### config.mk
export PLATFORM = ihp-sg13g2
export DESIGN_NAME = mem_req_agent
export DESIGN_NICKNAME = d
export VERILOG_FILES = /design/src/rtl/mem_req_agent_pkg.sv /design/src/rtl/mem_req_timer.sv /design/src/rtl/mem_req_agent.sv
export SDC_FILE = /design/constraint.sdc
export NUM_CORES = 1
export LEC_CHECK = 0
export BUFFER_PORTS_ARGS = -buffer_cell sg13g2_buf_2
export CORE_MARGIN = 24
export CORE_UTILIZATION = 25
export CTS_BUF_LIST = sg13g2_buf_16
export CTS_CLUSTER_DIAMETER = 40
export CTS_CLUSTER_SIZE = 7
export DETAILED_ROUTE_END_ITERATION = 10
export PLACE_DENSITY_LB_ADDON = 0.12
export RECOVER_POWER = 100
export SETUP_SLACK_MARGIN = 0.1
export SLEW_MARGIN = 20
export SYNTH_ARGS = -nofsm -noshare
export SYNTH_HDL_FRONTEND = slang
export SYNTH_SLANG_ARGS = --single-unit
### constraint.sdc
create_clock -name CLK -period 0.81 [get_ports CLK]
set_input_delay 0.0405 -clock CLK [delete_from_list [all_inputs] [get_ports CLK]]
set_output_delay 0.0405 -clock CLK [all_outputs]
set_load 0.01 [all_outputs]
### src/rtl/mem_req_agent_pkg.sv
// Shared definitions for the shared-RAM request agent: FSM encodings, default widths and
// the counter-width helper used by the agent and the memory controllers.
package mem_req_agent_pkg;

    localparam int unsigned DefAw = 8;
    localparam int unsigned DefDw = 8;

    typedef enum logic [1:0] {
        MraIdle = 2'd0,
        MraReq  = 2'd1,
        MraWait = 2'd2,
        MraResp = 2'd3
    } mra_state_e;

    // Bits needed to hold 0..max_val, never less than one.
    function automatic int unsigned cnt_width(input int unsigned max_val);
        return (max_val < 1) ? 1 : $clog2(max_val + 1);
    endfunction

endpackage

### src/rtl/mem_req_timer.sv
// Loadable counter with saturating increment and decrement; used for the read-latency
// countdown and for the request timeout count.
module mem_req_timer #(
    parameter int unsigned W = 8
) (
    input  logic         clk,
    input  logic         rst,
    input  logic         load,
    input  logic [W-1:0] load_val,
    input  logic         inc,
    input  logic         dec,
    output logic [W-1:0] cnt
);

    logic [W-1:0] cnt_q, cnt_d;

    always_comb begin
        cnt_d = cnt_q;
        if (load) begin
            cnt_d = load_val;
        end else if (inc && (cnt_q != {W{1'b1}})) begin
            cnt_d = cnt_q + W'(1);
        end else if (dec && (cnt_q != '0)) begin
            cnt_d = cnt_q - W'(1);
        end
    end

    always_ff @(posedge clk) begin
        if (rst) begin
            cnt_q <= '0;
        end else begin
            cnt_q <= cnt_d;
        end
    end

    assign cnt = cnt_q;

endmodule

### src/rtl/mem_req_agent.sv
// Core-side initiator for the shared-RAM arbitration protocol: holds rden/wren until acq,
// absorbs read latency and returns one response per command. Optional abort: MEM_REQ_TIMEOUT_EN.
module mem_req_agent
    import mem_req_agent_pkg::*;
#(
    parameter int unsigned AW      = DefAw,
    parameter int unsigned DW      = DefDw,
    parameter int unsigned RD_LAT  = 1,
    parameter int unsigned TIMEOUT = 255
) (
    input  logic          CLK,
    input  logic          rst,
    input  logic          cmd_valid,
    output logic          cmd_ready,
    input  logic          cmd_we,
    input  logic [AW-1:0] cmd_addr,
    input  logic [DW-1:0] cmd_wdata,
    output logic          rsp_valid,
    output logic [DW-1:0] rsp_rdata,
    output logic          rsp_err,
    output logic          rden,
    output logic          wren,
    output logic [AW-1:0] Address,
    output logic [DW-1:0] Din,
    input  logic          acq,
    input  logic [DW-1:0] Dq,
    output logic          busy
);

    localparam int unsigned LatW = cnt_width(RD_LAT);

    mra_state_e    state_q, state_d;
    logic          we_q, we_d;
    logic          rden_q, rden_d;
    logic          wren_q, wren_d;
    logic [AW-1:0] addr_q, addr_d;
    logic [DW-1:0] din_q, din_d;
    logic [DW-1:0] rdata_q, rdata_d;

    logic            lat_load;
    logic            lat_dec;
    logic [LatW-1:0] lat_cnt;

    mem_req_timer #(
        .W (LatW)
    ) u_lat_timer (
        .clk      (CLK),
        .rst      (rst),
        .load     (lat_load),
        .load_val (LatW'(RD_LAT)),
        .inc      (1'b0),
        .dec      (lat_dec),
        .cnt      (lat_cnt)
    );

`ifdef MEM_REQ_TIMEOUT_EN
    logic       err_q, err_d;
    logic       to_clr;
    logic       to_inc;
    logic [7:0] to_cnt;
    logic       to_done;

    mem_req_timer #(
        .W (8)
    ) u_to_timer (
        .clk      (CLK),
        .rst      (rst),
        .load     (to_clr),
        .load_val (8'd0),
        .inc      (to_inc),
        .dec      (1'b0),
        .cnt      (to_cnt)
    );

    // to_cnt holds completed REQ cycles, so this is the TIMEOUT-th REQ cycle.
    assign to_done = (to_cnt == 8'(TIMEOUT - 1));
`endif

    always_comb begin
        state_d  = state_q;
        we_d     = we_q;
        rden_d   = rden_q;
        wren_d   = wren_q;
        addr_d   = addr_q;
        din_d    = din_q;
        rdata_d  = rdata_q;
        lat_load = 1'b0;
        lat_dec  = 1'b0;
`ifdef MEM_REQ_TIMEOUT_EN
        err_d    = err_q;
        to_clr   = 1'b0;
        to_inc   = 1'b0;
`endif
        unique case (state_q)
            MraIdle: begin
                if (cmd_valid) begin
                    we_d    = cmd_we;
                    addr_d  = cmd_addr;
                    din_d   = cmd_wdata;
                    rden_d  = ~cmd_we;
                    wren_d  = cmd_we;
                    state_d = MraReq;
`ifdef MEM_REQ_TIMEOUT_EN
                    err_d   = 1'b0;
                    to_clr  = 1'b1;
`endif
                end
            end
            MraReq: begin
`ifdef MEM_REQ_TIMEOUT_EN
                to_inc = 1'b1;
`endif
                if (acq) begin
                    rden_d = 1'b0;
                    wren_d = 1'b0;
                    if (we_q) begin
                        state_d = MraResp;
                    end else if (RD_LAT == 0) begin
                        rdata_d = Dq;
                        state_d = MraResp;
                    end else begin
                        lat_load = 1'b1;
                        state_d  = MraWait;
                    end
                end
`ifdef MEM_REQ_TIMEOUT_EN
                else if (to_done) begin
                    rden_d  = 1'b0;
                    wren_d  = 1'b0;
                    err_d   = 1'b1;
                    state_d = MraResp;
                end
`endif
            end
            MraWait: begin
                lat_dec = 1'b1;
                if (lat_cnt == LatW'(1)) begin
                    rdata_d = Dq;
                    state_d = MraResp;
                end
            end
            MraResp: begin
                state_d = MraIdle;
            end
            default: begin
                state_d = MraIdle;
            end
        endcase
    end

    always_ff @(posedge CLK) begin
        if (rst) begin
            state_q <= MraIdle;
            we_q    <= 1'b0;
            rden_q  <= 1'b0;
            wren_q  <= 1'b0;
            addr_q  <= '0;
            din_q   <= '0;
            rdata_q <= '0;
`ifdef MEM_REQ_TIMEOUT_EN
            err_q   <= 1'b0;
`endif
        end else begin
            state_q <= state_d;
            we_q    <= we_d;
            rden_q  <= rden_d;
            wren_q  <= wren_d;
            addr_q  <= addr_d;
            din_q   <= din_d;
            rdata_q <= rdata_d;
`ifdef MEM_REQ_TIMEOUT_EN
            err_q   <= err_d;
`endif
        end
    end

    assign cmd_ready = (state_q == MraIdle);
    assign busy      = (state_q != MraIdle);
    assign rsp_valid = (state_q == MraResp);
    assign rsp_rdata = rdata_q;
    assign rden      = rden_q;
    assign wren      = wren_q;
    assign Address   = addr_q;
    assign Din       = din_q;

`ifdef MEM_REQ_TIMEOUT_EN
    assign rsp_err = (state_q == MraResp) && err_q;
`else
    assign rsp_err = 1'b0;
`endif

endmodule

Yosys cells after proc, flatten, opt, wreduce, memory -nomap -nowiden
Cells that the tools add are included.
- word-level logic and storage cells: 41
- register bits after elaboration: 30
- output and inout port bits: 30
- eq/ne operators: 6
- reductions and logical operators: 9
- muxes and demuxes: 16
- bitwise gates (word level): 1
- $add $sub $neg: 1
- operator list (operator ; number):
    $mux W1 ; 10
    $pmux W2 S4 ; 1
    $mux W2 ; 3
    $reduce_and A3 Y1 ; 2
    $reduce_bool A2 Y1 ; 3
    $eq A2 B2 Y1 const B ; 2
    $ne A2 B2 Y1 const B ; 2
    $pmux W1 S2 ; 2
    $reduce_and A2 Y1 ; 2
    $eq A2 B1 Y1 const B ; 1
    $logic_not A2 Y1 ; 1
    $ne A2 B1 Y1 const B ; 1
    $logic_and A1 B1 Y1 ; 1
    $not A1 Y1 ; 1
    $sub A1 B1 Y1 const B ; 1

Logic depth before layout (Yosys ltp)
Gate-level depths: netlist (run 1).
- depth after elaboration: 5
- gate-level depth with buffers: 7
- gate-level depth less buffers: 4

By module
From an unflattened synthesis (run 1), not the netlist that was laid out.
- cell total of the unflattened synthesis: 143
- area, all modules: 2721.5 sq um
- by module, submodules not included (module ; cells each ; times used ; area each (sq um)):
    mem_req_agent ; 136 ; 1 ; 2619.9
    mem_req_timer ; 7 ; 1 ; 101.6

Worst setup path after synthesis (run 1)
No wires, ideal clock.
- kind: reg2reg
- start point: reg state_q[1]
- end point: reg din_q[0], in the netlist Din[0]
- setup slack: -7 ps
- library setup time: 126 ps
- period minus slack after synthesis: 817 ps
- data required time: 684 ps
- buffers on the path: 3
- stages on the path, launching flop included: 8
- arrival: 691 ps
- cells stage by stage: dfrbpq_1 buf_8 or2_1 buf_8 inv_8 buf_16 nand3_1 a21oi_1
- word-level cells in the longest chain between the ends: 2
- ends and longest elaborated chain (item ; RTL line ; source):
    start, declared ; mem_req_agent.sv:32 ; mra_state_e state_q, state_d;
    start signal, assigned ; mem_req_agent.sv:153 ; state_q <= MraIdle;
    start signal, assigned ; mem_req_agent.sv:164 ; state_q <= state_d;
    $logic_not A2 Y1 ; - ;
    named net cmd_ready ; mem_req_agent.sv:14 ; output logic cmd_ready,
    $reduce_and A2 Y1 (no line) ; - ;
    end signal, assigned ; mem_req_agent.sv:169 ; din_q <= din_d;
    end, declared ; mem_req_agent.sv:37 ; logic [DW-1:0] din_q, din_d;
The timed path passes the listed nets, and every way through them passes these cells.
A chain may end at the register's enable or synchronous reset.

Worst setup path after layout (run 1)
- start point: reg state_q[0]
- end point: reg state_q[0]
- word-level cells in the longest chain between the ends: 3
- elaborated cells between the ends (all ways): 9
- ends and longest elaborated chain (item ; RTL line ; source):
    $eq A2 B2 Y1 (tied with other cells) ; mem_req_agent.sv:94 ; unique case (state_q)
    $ne A2 B1 Y1 (no line) / $ne A2 B2 Y1 (equally long branches) ; - ;
    $reduce_and A3 Y1 (no line) ; - ;
Several ways; a longest one is shown, not always the timed one.

==> flow_metrics.tcl, run 1 <==
set metrics [dict create \
    cp.required_ps 850 \
    synth.avg_cell_area_um2 19.5 \
    ir_drop_mv 8.23 \
    num_rows 26 \
    drv_fanout 0 \
    ant_nets 0 \
    grt_util_metal4 0 \
    grt_pass1_wl_um 9340 \
    grt-ovfl-total 0 \
    rsz0062_at_grt "yes" \
    regArea_um2 1480 \
    dr_wl_metal3_um 2620 \
    synth_cell_types 23 \
    worstMarginPinSlew_ps 169 \
    drt_pass1_iterations 4 \
    dp_hpwl_um 4980 \
    initial_core_util 0.265 \
    syn_to_final_growth_pct 53.0 \
    port_buffers 57 \
    timing.fmax_mhz 1180 \
    worstPathCellList "nand3b_1, buf_1, buf_1, buf_1, o21ai_1, and2_1" \
    antenna_cells_inserted 0 \
    slew_violations 0 \
    clkTransAtPathRegs_ps 20 \
    outcome "complete, but fails checks" \
    nWellTaps 0 \
    p_int_mw 4.03 \
    wl_metal2_um 3650 \
    synthCells 138 \
    ys_seq_area_frac 0.547 \
    die-area_um2 23000 \
    maxCapViolCount 0 \
    cts.sinks 30 \
    crit_type "flop to flop" \
    synthTopCellsByArea "dfrbpq_1 55%, a21oi_1 7.1%, o21ai_1 6.8%, buf_8 6.1%, mux2_1 5.4%" \
    dr_wl_metal4_um 26 \
    drt-initial-drc-count 81 \
    synth_area_um2 2690 \
    yosysWarnings 1 \
    yosysTopAreaCellShare 0.547 \
    critical-path-max-stage-delay_ps 180 \
    h-tree-depth 3 \
    pre_cts_ws_ps -32.1 \
    final.setup.worst_slack_ps -40.0 \
    p_comb_frac 0.110 \
    clockPowerShare 0.448 \
    clk_latency_ps 160 \
    place.gp.congestion 0.498 \
    grt_max_degree 9 \
    synth-seq-cells 30 \
    io_pins 59 \
    critPathLaunchType "flop" \
    p_switching_mw 0.810 \
    pwr-share-seq 0.441 \
    grt_pass1_vias 1391 \
    busiest_layer "Metal2" \
    violations "setup timing" \
    core_area_um2 10100 \
    grt.metal3_usage 0.0576 \
    num_vias 1257 \
    cp-end-kind "flop" \
    crit_family "simple AND/OR/NAND/NOR gates" \
    antenna_found_initial 0 \
    arrival_ps 890 \
    use_metal2 0.0989 \
    hold_viol_final 0 \
    cts_tree "done" \
    avgViaCountPerCell 4.85 \
    fin_crit_ps 850 \
    die_w_um 152 \
    critPathMaxFanout 3 \
    leakage_nw 402 \
    netlist.top_cell.by_area "dfrbpq_1" \
    power_density_nw_per_um2 1180 \
    die_h_um 152 \
    numCtsBuffers 9 \
    fillCellCount 664 \
    critPathMostFrequentCell "buf_1" \
    clockRootBuffer "buf_16" \
    nets 288 \
    slew_headroom 0.933 \
    drc_errors 0 \
    hp-class "primary input to flop" \
    multi_input_area_um2 947 \
    clockBufferDepth 2 \
    detail_route.wl_per_cell_um 24.3 \
    wirelength_um 6290 \
    grtUsageTotal 0.0380 \
    placed_cells 231 \
    drive_gt1_frac 0.270 \
    clock_skew_ps 1.68 \
    slowest_stage "dfrbpq_2" \
    swShare 0.167 \
    fin_crit_sh 1.05 \
    setup_viol 11 \
    final_cells 259 \
    worst-path-buf-inv 3 \
]
what timing repair did:
| action | CTS | global route |
|---|---|---|
| resized for setup | 22 | 9 |
| setup buffers | 11 | 6 |
| endpoints found under the setup margin | 32 | 33 |
| hold buffers | 0 | 0 |
| cloned | 0 | 0 |
| pin swaps | 9 | 5 |
through the flow:
step / setup TNS (ps) / hold WS (ps) / utilization / cell area [um2] / power [mW]
detailed placement: -124 / 227 / 0.334 / 3390 / 2.55
CTS: -92.5 / 54.4 / 0.402 / 4080 / 4.87
floorplan: 0 / 151 / - / 2900 / 2.40
finish: -188 / 68.3 / 0.405 / 4110 / 4.84
global route: -1600 / 62.4 / 0.405 / 4110 / 5.00
global placement: -10.3 / 231 / 0.334 / 3390 / 2.56
cell type report:
type,instances,area share
clock inverter,2,0.00265
inverter,2,0.00618
timing repair buffer,94,0.247
multi-input combinational,91,0.231
clock buffer,9,0.0994
tie,31,0.0548
sequential,30,0.359
worst register-to-register path: cells and delay by family, from the launching register on:
kind | cells | stage delay (ps)
compound gates | 1 | 40
flops | 1 | 180
simple gates | 2 | 260
buf+inv | 3 | 250
power by group through the flow:
stage / clock network (mW) / logic, mW / registers (mW)
6_report: 2.17 / 0.533 / 2.14
5_1_grt: 2.27 / 0.582 / 2.14
3_3_place_gp: 0 / 0.408 / 2.15
4_1_cts: 2.20 / 0.530 / 2.14
2_1_floorplan: 0 / 0.248 / 2.15
3_5_place_dp: 0 / 0.405 / 2.15
worst paths after layout:
| check | start | end | slack [ps] | depth (start not counted) |
|---|---|---|---|---|
| max | state_q[0] | state_q[0] | -40 | 6 |
| min | cmd_wdata[6] | Din[6] | 70 | 3 |
| min reg2reg | Address[5] | Address[5] | 310 | 2 |
| max reg2reg | state_q[0] | state_q[0] | -40 | 6 |
state kept, by name (all words and copies together), names as in the netlist:
register / cells
state_q: 2
Din: 8
we_q: 1
u_lat_timer.cnt: 1
rsp_rdata: 8
Address: 8
wren: 1
rden: 1
cells by family after synthesis:
group / Yosys count / synth area share
compound gates: 43 / 0.147
simple gates: 40 / 0.137
flops: 30 / 0.547
buf+inv: 15 / 0.109
mux: 8 / 0.0541
other cells: 2 / 0.00541
per-layer routing:
metal / vias to the layer above / share of wire
Metal1: 715 / -
Metal2: 533 / 0.58
Metal3: 9 / 0.42
Metal4: 0 / 0.0041
Metal5: - / 0
layout by cell type (no fill, tap or decap), types with 2 or more instances in the layout:
cell type  count
a21oi_1       19
a21oi_2        2
a22oi_1        2
and2_1         2
buf_1         49
buf_16        13
buf_2         33
buf_8          7
dfrbpq_1      27
dfrbpq_2       3
inv_1          2
mux2_1         8
nand3_1       16
nand3b_1       3
nor2_2         2
nor2b_1        7
nor2b_2        5
o21ai_1       20
tiehi         30
cell usage after synthesis (all sizes together):
library cell and count:
nor2b 12, buf 12, or2 2, o21ai 20, a22oi 2, inv 2
and2 2, nand3 16, nand3b 3, a21oi 21, nor2 2, dfrbpq 30
mux2 8, nand2b 1, tielo 1, tiehi 1, nand2 2, dlygate4sd1 1
Power figures use the tool's default switching activity.
==> run 2: changes to the inputs <==
clock period = 1 ns   (was 0.81 ns; I/O delays follow)
==> run 2 against run 1 <==
Against the previous run: worst setup slack better by 160 ps; core utilization is 4.5 points lower; clock skew hardly changed; routed wire length is 3.5% lower; largest power group unchanged; the run now ends clean; critical endpoint is now busy; highest routed layer unchanged.
==> flow_metrics.tcl, run 2 (synthesis results as in run 1) <==
set metrics [dict create \
    outcome "completed" \
    io_pins 59 \
    leakage_nw 422 \
    drt-initial-drc-count 40 \
    worstMarginPinSlew_ps 179 \
    regArea_um2 1470 \
    antenna_found_initial 0 \
    drive_gt1_frac 0.188 \
    setup_viol 0 \
    clockRootBuffer "buf_16" \
    num_vias 1223 \
    place.gp.congestion 0.493 \
    detail_route.wl_per_cell_um 25.4 \
    initial_core_util 0.265 \
    nWellTaps 0 \
    p_switching_mw 0.615 \
    postLayoutCellArea_um2 3650 \
    mostFrequentLayoutCells "41 x buf_1, 32 x buf_2, 30 x dfrbpq_1, 30 x tiehi, 21 x a21oi_1" \
    die_h_um 152 \
    fillCellCount 680 \
    critPathMaxFanout 6 \
    cts_tree "done" \
    ir_drop_mv 10.3 \
    grt_max_degree 9 \
    grtUsageTotal 0.0372 \
    critPathMostFrequentCell "buf_1" \
    multi_input_area_um2 907 \
    arrival_ps 830 \
    p_comb_frac 0.072 \
    die-area_um2 23000 \
    critPathLaunchType "flop" \
    clockPowerShare 0.466 \
    drt_pass1_iterations 4 \
    cp.required_ps 950 \
    numCtsBuffers 9 \
    cts_hold_buf 0 \
    pwr-share-seq 0.462 \
    port_buffers 57 \
    final_cells 239 \
    worst-path-buf-inv 2 \
    crit_family "buffers and inverters" \
    ant_nets 0 \
    swShare 0.164 \
    nets 268 \
    critical-path-max-stage-delay_ps 190 \
    h-tree-depth 3 \
    syn_to_final_growth_pct 35.9 \
    grt_pass1_wl_um 9140 \
    antenna_cells_inserted 0 \
    clockBufferDepth 2 \
    worstPathCellList "or2_1, buf_1, buf_1" \
    dp_hpwl_um 4930 \
    holdWs_ps 68.5 \
    timing.fmax_mhz 1130 \
    num_rows 26 \
    crit_type "flop to primary output" \
    total_power_mw 3.74 \
    slowest_stage "dfrbpq_1" \
    grt_pass1_vias 1348 \
    slew_headroom 0.928 \
    die_w_um 152 \
    hold_viol_final 0 \
    clk_latency_ps 160 \
    cp-end-kind "primary output" \
    clkTransAtPathRegs_ps 20 \
    drc_errors 0 \
    p_int_mw 3.12 \
    tns_ps 0 \
    fin_crit_ps 882 \
    placed_area_um2 3270 \
    placed_cells 227 \
    slew_violations 0 \
    power_density_nw_per_um2 1020 \
    wirelength_um 6070 \
    avgViaCountPerCell 5.12 \
    fin_crit_sh 0.882 \
    cts.sinks 30 \
    clock_skew_ps 1.27 \
    grt-ovfl-total 0 \
    drv_fanout 0 \
    rsz0062_at_grt "yes" \
    layout_commonest_cell "buf_1" \
    hp-class "primary input to flop" \
    core_area_um2 10100 \
    maxCapViolCount 0 \
]
run 2: power by group through the flow:
stage / combinational [mW] / clock [mW] / sequential, mW
floorplan: 0.202 / 0 / 1.74
global placement: 0.281 / 0 / 1.74
detailed placement: 0.279 / 0 / 1.74
CTS: 0.281 / 1.78 / 1.73
global route: 0.303 / 1.83 / 1.73
finish: 0.269 / 1.74 / 1.73
run 2: metrics by stage:
step                 util  worst slack (ps)
detailed placement  0.322               135
CTS                 0.364               127
global route        0.360              64.7
global placement    0.322               112
floorplan               -               183
finish              0.360               118
run 2: repair_timing:
| action | CTS | global route |
|---|---|---|
| endpoints found under the setup margin | 1 | 13 |
| resized for setup | 1 | 1 |
| setup buffers | 0 | 1 |
| pin swaps | 0 | 3 |
| cloned | 0 | 0 |
run 2: final cells by class:
cell class,count,area share
tie,31,0.0617
inverter,2,0.00696
clock buffer,9,0.112
sequential,30,0.403
timing repair buffer,74,0.165
clock inverter,2,0.00298
multi-input combinational,91,0.249
run 2: path summary, 6_finish.rpt:
path | from | slack, ps | end | cells after the start
worst min-delay path | cmd_wdata[2] | 70 | Din[2] | 3
worst max register to register | state_q[1] | 140 | Din[7] | 5
worst max-delay path | state_q[1] | 120 | busy | 3
worst min register to register | u_lat_timer.cnt | 300 | u_lat_timer.cnt | 2
run 2: per-layer routing:
metal   routed length [um]  global-route usage  share of wire
Metal5                   0                   0              0
Metal4                  30                   0         0.0049
Metal3                2640              0.0586           0.44
Metal2                3400              0.0939           0.56
run 2: tightest hold or removal path, cell delays in order:
cell     delay [ps]
buf_2            60
nand3_1          30
a21oi_1          50
==> run 3: changes to the inputs <==
ABC_AREA = 1   (was default)
BUFFER_PORTS_ARGS = default   (was -buffer_cell sg13g2_buf_2)
DONT_BUFFER_PORTS = 1   (was default)
==> run 3 against run 2 <==
Against the previous run: final cell count shrank 3.3%; core utilization grew 1.6 points; fmax shrank 0.24%; clock power is essentially flat; critical path depth grew 3; non-clock buffer count shrank 24; global-route usage grew 0.11 points; sequential power grew 21%; hold slack lost 41 ps; critical path type is now flop to flop; critical endpoint is now Address[2]; highest routed layer unchanged.
==> flow_metrics.tcl, run 3 <==
set metrics [dict create \
    outcome "completed" \
    nWellTaps 0 \
    synthSimpleGateAreaFrac 0.0777 \
    drt_pass1_iterations 4 \
    drc_errors 0 \
    hold_viol_final 0 \
    wl_metal2_um 3320 \
    critPathMaxFanout 7 \
    num_vias 1136 \
    grtUsageTotal 0.0383 \
    dr_wl_metal4_um 15 \
    numCtsBuffers 9 \
    synthCells 148 \
    fillCellCount 643 \
    dp_hpwl_um 4520 \
    drt-initial-drc-count 49 \
    synthTopCellsByArea "dfrbpq_1 57%, o21ai_1 8.8%, a21oi_2 7.9%, inv_1 5.9%, a21oi_1 5.6%" \
    die-area_um2 22300 \
    cp.required_ps 1040 \
    tns_ps 0 \
    slew_violations 0 \
    synth_area_um2 2570 \
    synth_cell_types 21 \
    synthMuxAreaShare 0 \
    synth_compound_area_frac 0.224 \
    die_w_um 149 \
    cp-end-kind "flop" \
    yosysTopAreaCellShare 0.572 \
    grt_max_degree 9 \
    avgViaCountPerCell 4.92 \
    yosysMostFrequentCell "dfrbpq_1" \
    timing.fmax_mhz 1130 \
    grt_pass1_wl_um 8540 \
    drv_fanout 0 \
    worstMarginPinSlew_ps 194 \
    ant_nets 0 \
    grt-ovfl-total 0 \
    synth-seq-cells 30 \
    maxCapViolCount 0 \
    synth_comb_area_leader "compound AO/OA/AOI/OAI gates" \
    total_power_mw 4.58 \
    io_pins 59 \
    place.gp.congestion 0.512 \
    syn_to_final_growth_pct 45.6 \
    port_buffers 0 \
    critPathLaunchType "flop" \
    antenna_found_initial 0 \
    netlist.top_cell.by_area "dfrbpq_1" \
    arrival_ps 920 \
    synth-xor-area-share 0 \
    core_area_um2 9950 \
    clkTransAtPathRegs_ps 20 \
    ys_seq_area_frac 0.572 \
    cts_tree "done" \
    dr_wl_metal3_um 2540 \
    clk_latency_ps 160 \
    die_h_um 149 \
    grt_pass1_vias 1176 \
    nets 260 \
    setup_viol 0 \
    antenna_cells_inserted 0 \
    yosysWarnings 1 \
    wirelength_um 5880 \
    hp-class "primary input to flop" \
    layout_commonest_cell "inv_1" \
    clockRootBuffer "buf_16" \
    num_rows 26 \
    mostFrequentLayoutCells "31 x inv_1, 30 x tiehi, 29 x dfrbpq_1" \
    rsz0062_at_grt "yes" \
    ys_top_cells_by_count "30 x dfrbpq_1, 28 x inv_1, 25 x o21ai_1" \
    power_density_nw_per_um2 1220 \
    clockBufferDepth 2 \
    leakage_nw 415 \
    ir_drop_mv 6.99 \
    fin_crit_sh 0.884 \
    crit_type "flop to flop" \
    slew_headroom 0.923 \
    rrSetupSlack_ps 120 \
    synthFlopType "dfrbpq_1" \
    detail_route.wl_per_cell_um 25.4 \
    fin_crit_ps 884 \
    synth.avg_cell_area_um2 17.4 \
    drive_gt1_frac 0.152 \
    initial_core_util 0.258 \
    cts.sinks 30 \
    clock_skew_ps 2.08 \
    h-tree-depth 3 \
    holdWs_ps 27.4 \
]
[run 3: changes by cell type after synthesis, sizes merged, moves of 3 or more]
| cell | delta |
|---|---|
| nand3 | -12 |
| a21oi | +9 |
| nor2b | -11 |
| buf | -5 |
| mux2 | -8 |
| o21ai | +5 |
| inv | +29 |
| nand2 | +11 |
| nand3b | -3 |
[run 3: final cells by class]
cell class / instances / area [um2] / area share
Tie cell: 31 / 225 / 0.0601
Timing Repair Buffer: 50 / 673 / 0.180
Multi-Input combinational cell: 78 / 769 / 0.206
Inverter: 31 / 183 / 0.0490
Clock buffer: 9 / 408 / 0.109
Clock inverter: 2 / 10.9 / 0.00291
Sequential cell: 30 / 1470 / 0.393
[run 3: cell families (layout without fill, tap and decap cells)]
kind of cell	Yosys count	count (layout)
AO/OA/AOI/OAI	55	55
buffers and inverters	38	92
flip-flops	30	30
other	2	31
AND/OR/NAND/NOR	23	23
[run 3: critical path, cell delays in order (launching register included)]
cell,delay [ps]
dfrbpq_2,210
inv_8,30
nand2_2,60
nor2_2,80
buf_1,170
buf_1,130
a21oi_1,70
[run 3: per-layer routing]
layer | part of all wire | GRT usage
Metal5 | 0 | 0
Metal4 | 0.0026 | 0
Metal3 | 0.43 | 0.0584
Metal2 | 0.57 | 0.0996
[run 3: worst paths after layout]
kind,startpoint,end,cells after the start
max reg2reg,state_q[0],Address[2],6
max,state_q[0],Address[2],6
min reg2reg,u_lat_timer.cnt,u_lat_timer.cnt,2
min,cmd_we,we_q,2
[run 3: report_power, final]
group          switching (mW)  internal (mW)  total, mW
Combinational           0.377          0.331      0.708
Sequential              0.159           1.94       2.10
Clock                   0.455           1.31       1.76
[run 3: timing repair]
item | in CTS | in global routing
hold buffers | 26 | 0
endpoints found under the setup margin | 13 | 21
resized for setup | 2 | 4
setup buffers | 2 | 2
endpoints found under the hold margin | 28 | 0
cloned | 0 | 0
pin swaps | 1 | 2
[run 3: per-stage QoR]
stage               cells  utilization  setup slack, ps  cell area [um2]
floorplan             177            -              108             2780
global placement      190        0.287              121             2860
detailed placement    190        0.287             87.9             2860
CTS                   229        0.374             98.8             3720
global route          231        0.376             54.7             3740
finish                231        0.376              116             3740
